**src/rtl/link_bringup_pkg.sv**
```systemverilog
// Shared definitions for the transceiver lane bring-up sequencer:
// state encodings and the cycle-counter width helper.
package link_bringup_pkg;

  localparam logic [2:0] ST_IDLE       = 3'd0;
  localparam logic [2:0] ST_RESET_PCS  = 3'd1;
  localparam logic [2:0] ST_WAIT_LOCK  = 3'd2;
  localparam logic [2:0] ST_WAIT_ALIGN = 3'd3;
  localparam logic [2:0] ST_STABLE     = 3'd4;
  localparam logic [2:0] ST_RUN        = 3'd5;
  localparam logic [2:0] ST_RETRY      = 3'd6;
  localparam logic [2:0] ST_FAIL       = 3'd7;

  typedef enum logic [2:0] {
    S_IDLE       = ST_IDLE,
    S_RESET_PCS  = ST_RESET_PCS,
    S_WAIT_LOCK  = ST_WAIT_LOCK,
    S_WAIT_ALIGN = ST_WAIT_ALIGN,
    S_STABLE     = ST_STABLE,
    S_RUN        = ST_RUN,
    S_RETRY      = ST_RETRY,
    S_FAIL       = ST_FAIL
  } state_e;

  // One extra bit keeps the saturating counter clear of its largest terminal count.
  function automatic int cnt_width(input int a, input int b, input int c);
    int m;
    m = a;
    if (b > m) m = b;
    if (c > m) m = c;
    return $clog2(m) + 1;
  endfunction

endpackage

```
**src/rtl/sync_2ff.sv**
```systemverilog
// Two-flop synchronizer for one asynchronous status bit into the SYSCLK domain.
module sync_2ff (
  input  logic clk,
  input  logic rst_n,
  input  logic d,
  output logic q
);

  logic meta;

  always_ff @(posedge clk or negedge rst_n) begin
    if (!rst_n) begin
      meta <= 1'b0;
      q    <= 1'b0;
    end else begin
      meta <= d;
      q    <= meta;
    end
  end

endmodule

```
**src/rtl/link_bringup_seq.sv**
```systemverilog
// Bring-up sequencer for one transceiver lane: PCS reset, lock/align wait,
// stability window, then PRBS release, with timeout and bounded retry.
//
// state      | meaning
// IDLE       | start_req low, everything held off
// RESET_PCS  | pcs_rst_n low for RST_CYCLES
// WAIT_LOCK  | waiting for PLL lock, CDR lock and lane ready
// WAIT_ALIGN | lock held, waiting for comma alignment
// STABLE     | all status must stay high for STABLE_CYCLES
// RUN        | PRBS running, link up
// RETRY      | one-cycle decision: another attempt or give up
// FAIL       | retries exhausted, PCS held in reset
module link_bringup_seq
  import link_bringup_pkg::*;
#(
  parameter int RST_CYCLES     = 16,
  parameter int TIMEOUT_CYCLES = 65536,
  parameter int STABLE_CYCLES  = 256,
  parameter int MAX_RETRY      = 3
) (
  input  logic       SYSCLK,
  input  logic       NSYSRESET,
  input  logic       start_req,
  input  logic       tx_pll_lock,
  input  logic       rx_cdr_lock,
  input  logic       lane_ready,
  input  logic       rx_align,
  output logic       pcs_rst_n,
  output logic       prbs_start,
  output logic       link_up,
  output logic       link_fail,
  output logic [1:0] retry_cnt,
  output logic [2:0] state_o
);

  localparam int CW = cnt_width(RST_CYCLES, TIMEOUT_CYCLES, STABLE_CYCLES);
  localparam logic [CW-1:0] RST_LAST = CW'(RST_CYCLES - 1);
  localparam logic [CW-1:0] TO_LAST  = CW'(TIMEOUT_CYCLES - 1);
  localparam logic [CW-1:0] STB_LAST = CW'(STABLE_CYCLES - 1);
  localparam logic [CW-1:0] CNT_MAX  = {CW{1'b1}};
  localparam logic [1:0]    RETRY_MAX = 2'(MAX_RETRY);

  logic [3:0] status_raw;
  logic [3:0] status_sync;
  logic       lock_ok;
  logic       all_ok;

  state_e        state_q, state_nxt;
  logic [CW-1:0] cnt_q;
  logic [1:0]    retry_q;

  assign status_raw = {rx_align, lane_ready, rx_cdr_lock, tx_pll_lock};

  for (genvar i = 0; i < 4; i++) begin : g_sync
    sync_2ff u_sync (
      .clk   (SYSCLK),
      .rst_n (NSYSRESET),
      .d     (status_raw[i]),
      .q     (status_sync[i])
    );
  end

  assign lock_ok = &status_sync[2:0];
  assign all_ok  = &status_sync;

  always_comb begin
    state_nxt = state_q;
    if (!start_req) begin
      state_nxt = S_IDLE;
    end else begin
      case (state_q)
        S_IDLE:       state_nxt = S_RESET_PCS;
        S_RESET_PCS:  if (cnt_q == RST_LAST) state_nxt = S_WAIT_LOCK;
        S_WAIT_LOCK: begin
          if (lock_ok)               state_nxt = S_WAIT_ALIGN;
          else if (cnt_q == TO_LAST) state_nxt = S_RETRY;
        end
        S_WAIT_ALIGN: begin
          if (all_ok)                state_nxt = S_STABLE;
          else if (!lock_ok)         state_nxt = S_RETRY;
          else if (cnt_q == TO_LAST) state_nxt = S_RETRY;
        end
        S_STABLE: begin
          if (!all_ok)                state_nxt = S_RETRY;
          else if (cnt_q == STB_LAST) state_nxt = S_RUN;
        end
        S_RUN:        if (!all_ok) state_nxt = S_RETRY;
        S_RETRY:      state_nxt = (retry_q == RETRY_MAX) ? S_FAIL : S_RESET_PCS;
        S_FAIL:       state_nxt = S_FAIL;
        default:      state_nxt = S_IDLE;
      endcase
    end
  end

  // Outputs decode from state_nxt so they move on the same edge as the state.
  always_ff @(posedge SYSCLK or negedge NSYSRESET) begin
    if (!NSYSRESET) begin
      state_q    <= S_IDLE;
      cnt_q      <= '0;
      retry_q    <= 2'd0;
      pcs_rst_n  <= 1'b0;
      prbs_start <= 1'b0;
      link_up    <= 1'b0;
      link_fail  <= 1'b0;
    end else begin
      state_q <= state_nxt;

      if (state_nxt != state_q || state_nxt == S_IDLE) cnt_q <= '0;
      else if (cnt_q != CNT_MAX)                       cnt_q <= cnt_q + CW'(1);

      if (state_nxt == S_IDLE)
        retry_q <= 2'd0;
      else if (state_q == S_RETRY && state_nxt == S_RESET_PCS && retry_q != RETRY_MAX)
        retry_q <= retry_q + 2'd1;

      pcs_rst_n  <= (state_nxt == S_WAIT_LOCK) || (state_nxt == S_WAIT_ALIGN) ||
                    (state_nxt == S_STABLE)    || (state_nxt == S_RUN) ||
                    (state_nxt == S_RETRY);
      prbs_start <= (state_nxt == S_RUN);
      link_up    <= (state_nxt == S_RUN);
      link_fail  <= (state_nxt == S_FAIL);
    end
  end

  assign retry_cnt = retry_q;
  assign state_o   = state_q;

endmodule

```
**config.mk**
```make
export PLATFORM = asap7
export DESIGN_NAME = link_bringup_seq
export DESIGN_NICKNAME = d
export VERILOG_FILES = /design/src/rtl/link_bringup_pkg.sv /design/src/rtl/sync_2ff.sv /design/src/rtl/link_bringup_seq.sv
export SDC_FILE = /design/constraint.sdc
export NUM_CORES = 1
export LEC_CHECK = 0
export BUFFER_PORTS_ARGS = -buffer_cell BUFx2_ASAP7_75t_R
export CORE_ASPECT_RATIO = 0.8
export CORE_MARGIN = 1.5
export CORE_UTILIZATION = 59
export CORNER = BC
export CTS_CLUSTER_DIAMETER = 30
export DETAILED_ROUTE_END_ITERATION = 6
export HOLD_SLACK_MARGIN = 15.0
export PLACE_DENSITY = 0.78
export SKIP_LAST_GASP = 1
export SYNTH_ARGS = -nofsm -noshare
export SYNTH_HDL_FRONTEND = slang
export SYNTH_SLANG_ARGS = --single-unit
```
**constraint.sdc**
```tcl
# times in ps, capacitances in fF
create_clock -name SYSCLK -period 257 [get_ports SYSCLK]
set_input_delay 12.85 -clock SYSCLK [delete_from_list [all_inputs] [get_ports SYSCLK]]
set_output_delay 12.85 -clock SYSCLK [all_outputs]
set_load 5 [all_outputs]
```
==> summary.md, run 1 <==
| Metric | Value |
|---|---|
| Die ar. | 91.7 sq um |
| Pin count of the biggest net entering global routing | 34 |
| Drt pass-1 iters | 4 |
| Comb power frac | roughly 15% |
| Synth warn | 1 |
| N_diodes | 0 |
| Cell Int Power | roughly 0.00017 W |
| Vias per Instance | between 6 and 7 |
| Crit path time final | 249 ps |
| Leading area contributor after synthesis | DFFASRHQNx1 |
| CTS H-Tree Depth | 2 |
| Yosys reg bits | 33 |
| Placed cell area | 28.9 sq um |
| Sw frac | 37.5% |
| Fmax | 4010 MHz |
| Setup TNS | 0 ps |
| Die height | slightly below 9 microns |
| Fill count | roughly 200 |
| Starting Density | around 61% |
| Most frequent cells after synthesis | DFFASRHQNx1 (33), INVx1 (17), AND3x2 (10), AO21x1 (10) |
| Setup-failing EPs final | 0 |
| First-pass GRT wire length | approximately 750 microns |
| Boundary pin count | 16 |
| Critical-path top delay cell | DFFASRHQNx1 |
| Worst-Margin Slew | roughly 100 ps |
| Design area | roughly 31 sq um |
| Synth Cell Area | 25.4 sq um |
| P per Cell Area | between 8000 and 9000 nW/um^2 |
| Period utilization | roughly 97% |
| Buf/Inv on CP | 1 |
| Drt first-iter violations | 16 |
| Num rows | 21 |
| CTS tree | built |
| Worst EP arrival | approximately 270 ps |
| Critical-path cell list | OR4x2, NOR3x2, AO21x1, AND4x2, XNOR2x1, BUFx3, AND4x1 |
| Slew HR | 67.7% |
| Post-route insts no fill | approximately 290 |
| Largest cells by area after synthesis | DFFASRHQNx1 (49%), AND3x2 (4.0%), AND4x1 (3.6%) |
| Max Transition Viols Final | 0 |
| Worst hold path type | in -> reg |
| Placed instance count | around 260 |
| Most used DFF post-synth | DFFASRHQNx1 |
| Setup crit start kind | register |
| Global-route usage over all layers | ~6% |
| Syn-to-layout area delta | 23.6% |
| CTS clk-pin slew, worst paths | approximately 27 ps |
| RSZ-0062 raised after global routing | no |
| Total wire length | approximately 450 microns |
| Pleak | about 15 nW |
| Layout cell share with drive strength beyond 1 | 39.8% |
| Status | complete, no violations |
| Count of input and output buffers | 15 |
| Post-synth cell types | 33 |
| Most common cell in the netlist | DFFASRHQNx1 |
| Setup Crit Path Kind | reg -> reg |
| # nets final | 252 |
| Placer Congestion | 0.565 |
| Max-cap viol count | 0 |
| Final antenna-violating net count | 0 |
| CP delay by family, top | simple AND/OR/NAND/NOR gates |
| Core Area | around 41 sq um |
| Critical Path End Type | register |
| Post-synth top area share | about half |
| # DRC | 0 |
| Clk pwr share | 39.6% |
| Hold Fails Final Rpt | 0 |
| Root Driver | BUFx2 |
| Post-synthesis async set-or-reset flop share | 100% |
| Sequential Power Share | 45.3% |
| Dpl hpwl | 315 microns |
| Crit path max fanout | 17 |
| Vias post-DR | between 1500 and 2000 |
| Num Clock Sinks | 33 |
| Max VDD drop | 3.48 mV |
| Seq/Total Area, Yosys | roughly half |
| Syn Area/Cell | roughly 0.15 sq um |
| Largest stage delay on the critical path | approximately 53 ps |
| Post-layout util | 76.0% |
| Clk buf depth | 2 |
| Cells after Synth | 168 |
| Pwr Total | ~0.00028 W |
| NetSw | approximately 0.00010 W |
| Final Skew | ~4.0 ps |
| CP Data Required Time | between 200 and 300 ps |
| Vias in the first global route | 1659 |
| Die width | approximately 10 microns |
| Clock Latency Late Sink | ~40 ps |
| Reg-to-reg setup timing slack | a little under 8 ps |
| DR WL/cell | 1.55 microns |
| Grt ovf | 0 |
| Num CTS Buffers | 5 |
[tightest hold or removal path, delay by kind of cell]
family	cells	cell delay, ps
buffers and inverters	5	59
[registers in the layout, summed over array words and instances, names as in the netlist]
signal and flops:
retry_cnt 2, cnt_q 17, pcs_rst_n 1, g_sync.u_sync.q 4
link_up 1, link_fail 1, state_o 3, g_sync.u_sync.meta 4
[repair_timing]
item	4_1_cts	5_1_grt
hold buffers	23	0
resized for setup	0	0
endpoints found under the setup margin	0	16
setup buffers	0	2
hold endpoints to repair	45	0
[final cells by class]
| type | instances | area [sq um] | area share [%] |
|---|---|---|---|
| Timing Repair Buffer | 45 | 3.38 | 10.8 |
| Clock inverter | 3 | 0.262 | 0.836 |
| Sequential cell | 33 | 12.5 | 39.8 |
| Tie cell | 33 | 1.44 | 4.60 |
| Multi-Input combinational cell | 107 | 11.3 | 36.0 |
| Inverter | 20 | 0.919 | 2.92 |
| Tap cell | 42 | 1.22 | 3.90 |
| Clock buffer | 5 | 0.365 | 1.16 |
[cell families after synthesis]
family          synth area share [%]
compound gates                  8.09
xor+xnor                        5.74
buf+inv                         6.14
flops                           49.2
other cells                    0.172
simple gates                    30.6
[metrics by stage]
step	worst slack (ps)	hold slack [ps]
2_1_floorplan	14.7	-4.05
3_3_place_gp	9.91	14.0
3_5_place_dp	7.49	14.0
4_1_cts	2.41	16.7
5_1_grt	2.75	15.2
6_report	7.89	17.6
[layout by cell type, fill, tap and decap left out, types with 2 or more instances in the layout]
cell type,instances
XOR2x2,5
AND3x2,10
OA21x2,5
INVx2,3
AND4x1,9
BUFx3,7
BUFx2,43
XNOR2x2,3
AND3x1,6
OR5x1,2
OR4x1,7
TIEHIx1,33
NAND2x1,7
OR2x2,5
OR4x2,3
INVx1,17
DFFASRHQNx1,33
AND4x2,2
AND2x2,6
NOR2x1,9
OR3x1,8
AO21x1,10
[routing by layer]
metal	global-route usage, %	routed length, microns	share of wire, %	vias to the layer above
M5	1.35	11	2.5	0
M4	2.84	38	8.5	15
M6	0	0	0	0
M1	-	-	-	697
M7	0	0	0	-
M2	13.3	171	38	978
M3	12.6	223	50	93
[worst paths after layout]
kind,start,endpoint,cells past startpoint
setup / recovery,cnt_q[6],cnt_q[12],7
hold / removal,tx_pll_lock,g_sync[0].u_sync.meta,5
setup reg to reg,cnt_q[6],cnt_q[12],7
hold reg to reg,g_sync[0].u_sync.meta,g_sync[0].u_sync.q,1
max in group asynchronous,NSYSRESET,cnt_q[6],4
min in group asynchronous,NSYSRESET,link_fail,4
[power groups by stage]
| stage | Clock (W) | Sequential [W] | Combinational [W] |
|---|---|---|---|
| final | 0.000109 | 0.000125 | 0.0000419 |
| after floorplan | 0 | 0.000128 | 0.0000275 |
| after detailed placement | 0 | 0.000129 | 0.0000342 |
| after global routing | 0.000117 | 0.000125 | 0.0000441 |
| after CTS | 0.000110 | 0.000125 | 0.0000414 |
| after global placement | 0 | 0.000129 | 0.0000337 |
Power figures use the tool's default switching activity.
==> run 2, diff against run 1 <==
--- a/config.mk
+++ b/config.mk
@@ -6,7 +6,7 @@
 export NUM_CORES = 1
 export LEC_CHECK = 0
 export BUFFER_PORTS_ARGS = -buffer_cell BUFx2_ASAP7_75t_R
-export CORE_ASPECT_RATIO = 0.8
+export CORE_ASPECT_RATIO = 1.2
 export CORE_MARGIN = 1.5
 export CORE_UTILIZATION = 59
 export CORNER = BC
@@ -15,6 +15,7 @@
 export HOLD_SLACK_MARGIN = 15.0
 export PLACE_DENSITY = 0.78
 export SKIP_LAST_GASP = 1
+export SLEW_MARGIN = 20
 export SYNTH_ARGS = -nofsm -noshare
 export SYNTH_HDL_FRONTEND = slang
 export SYNTH_SLANG_ARGS = --single-unit
==> summary.md, run 2 (synthesis gave the netlist of run 1 again) <==
| Metric | Value |
|---|---|
| Status | complete, no violations |
| Period utilization | 97.3% (+0.36 points) |
| Layout cell share with drive strength beyond 1 | 40.3% (+0.49 points) |
| Crit path time final | 250 ps (+0.929 ps) |
| CP Data Required Time | 284 ps (about the same) |
| # nets final | 254 (+0.79%) |
| Total wire length | 466 microns (+4.7%) |
| Max-cap viol count | 0 (unchanged) |
| Worst EP arrival | 277 ps (+2 ps) |
| Starting Density | 60.9% (-0.54 points) |
| CTS H-Tree Depth | 2 (unchanged) |
| Num CTS Buffers | 5 (unchanged) |
| Worst hold path type | in -> reg |
| Final antenna-violating net count | 0 (unchanged) |
| Die width | 8.99 microns (-13%) |
| N_diodes | 0 (unchanged) |
| Die ar. | 91.6 sq um (about the same) |
| Drt pass-1 iters | 2 (-2) |
| Vias in the first global route | 1802 (+8.6%) |
| Vias post-DR | 1833 (+2.8%) |
| Global-route usage over all layers | 6.72% (+0.55 points) |
| Setup-failing EPs final | 0 (unchanged) |
| Max Transition Viols Final | 0 (unchanged) |
| Seq. cell area | 12.5 sq um (unchanged) |
| Multi-input logic area | 11.3 sq um (unchanged) |
| Fmax | 4000 MHz (-0.37%) |
| Largest register FFs | 17 (unchanged) |
| DR WL/cell | 1.55 microns (+0.53%) |
| Count of input and output buffers | 15 (unchanged) |
| Clk buf depth | 2 (unchanged) |
| Root Driver | BUFx2 |
| Vias per Instance | 6.11 (-1.3%) |
| Most common cell after layout, fill and taps aside | BUFx2 |
| Reg-to-reg setup timing slack | 7 ps (about the same) |
| Critical Path End Type | register |
| CTS clk-pin slew, worst paths | 22 ps (-5 ps) |
| Hold Fails Final Rpt | 0 (unchanged) |
| P per Cell Area | 9890 nW/um^2 (+12%) |
| Worst-Margin Slew | 101 ps (-2.07 ps) |
| Boundary pin count | 16 (unchanged) |
| Setup Crit Path Kind | reg -> reg |
| Largest regs | cnt_q: 17 flops, g_sync.u_sync.meta: 4 flops, g_sync.u_sync.q: 4 flops |
| Num rows | 26 (+24%) |
| Clock Latency Late Sink | 37 ps (-2 ps) |
| Worst hold slack | 20.2 ps (+2.59 ps) |
| RSZ-0062 raised after global routing | no |
| Fill count | 205 (+4.6%) |
| Placer Congestion | 0.533 (-5.7%) |
| Setup crit start kind | register |
| Syn-to-layout area delta | 26.7% |
| Crit path max fanout | 17 (unchanged) |
| Drt first-iter violations | 70 (+54) |
| Pin count of the biggest net entering global routing | 34 (unchanged) |
| RR Startpoint | cnt_q[6] |
| Largest register by flop count | cnt_q |
| Num Clock Sinks | 33 (unchanged) |
| Dpl hpwl | 327 microns (+3.8%) |
| Die height | 10.2 microns (+15%) |
| Setup TNS | 0 ps (unchanged) |
| Max VDD drop | 1.98 mV (-43%) |
| Final Skew | 3.06 ps (-0.927 ps) |
| Most frequent cells in the layout | BUFx2 (43), DFFASRHQNx1 (33), TIEHIx1 (33) |
| Pleak | 15.9 nW (+3.7%) |
| Core Area | 41.7 sq um (+0.88%) |
| Slew HR | 68.4% (+0.65 points) |
| CTS tree | built |
| First-pass GRT wire length | 777 microns (+4.2%) |
| Grt ovf | 0 (unchanged) |
| Crit. Startpoint | cnt_q[6] |
| Post-CTS resize count | 0 (unchanged) |
| HP Start | lane_ready |
| # DRC | 0 (unchanged) |
run 2: changes by cell type in the layout (fill, tap and decap cells not counted):
cell / previous run / this run
BUFx8: 0 / 2
BUFx3: 7 / 9
INVx5: 1 / 0
BUFx12: 0 / 1
INVx4: 1 / 0
INVx3: 1 / 0
run 2: per-stage QoR:
stage,worst slack [ps],power [W],instance area [sq um],std cells,utilization [%]
after detailed placement,4.22,0.000164,29.4,267,70.5
after global placement,8.24,0.000163,29.4,267,70.5
after global routing,2.60,0.000328,32.2,300,77.2
final,6.96,0.000318,32.2,300,77.2
after CTS,10.1,0.000319,32.2,300,77.2
after floorplan,14.7,0.000155,26.8,200,-
run 2: what timing repair did:
item | CTS | global route
setup endpoints to repair | 1 | 0
hold endpoints to repair | 45 | 0
setup buffers | 2 | 0
hold buffers | 23 | 0
run 2: final cells by class:
cell class | count | share of cell area [%]
sequential | 33 | 38.9
multi-input combinational | 107 | 35.1
timing repair buffer | 47 | 11.1
tap | 52 | 4.71
tie | 33 | 4.48
clock buffer | 8 | 2.94
inverter | 20 | 2.85
run 2: worst paths after layout:
check	to	cells after the start
setup reg to reg	cnt_q[6]	7
hold / removal	g_sync[2].u_sync.meta	5
setup / recovery	cnt_q[6]	7
max in group asynchronous	cnt_q[10]	4
hold reg to reg	g_sync[3].u_sync.q	1
min in group asynchronous	cnt_q[13]	4
run 2: power by group:
group,internal [W],switching (W),total [W],leakage (nW)
combinational,0.0000176,0.0000260,0.0000436,11.7
sequential,0.000122,0.00000293,0.000124,3.46
clock,0.0000871,0.0000633,0.000150,0.750
total,0.000226,0.0000923,0.000318,15.9
run 2: per-layer routing:
layer  part of all wire (%)  track usage, %  vias to the layer above  wire length [microns]
M7                        0               0                        -                      0
M4                      7.3            2.11                       17                     34
M6                        0               0                        0                      0
M1                        -               -                      701                      -
M2                       30            11.3                     1015                    141
M5                      3.0            2.04                        0                     14
M3                       59            16.6                      100                    276
run 2: worst max-delay path, stage by stage, from the launching register on:
cell         delay [ps]
DFFASRHQNx1          53
OR4x2                45
NOR3x2               17
AO21x1               15
AND4x2               33
XNOR2x1              18
BUFx3                25
AND4x2               29
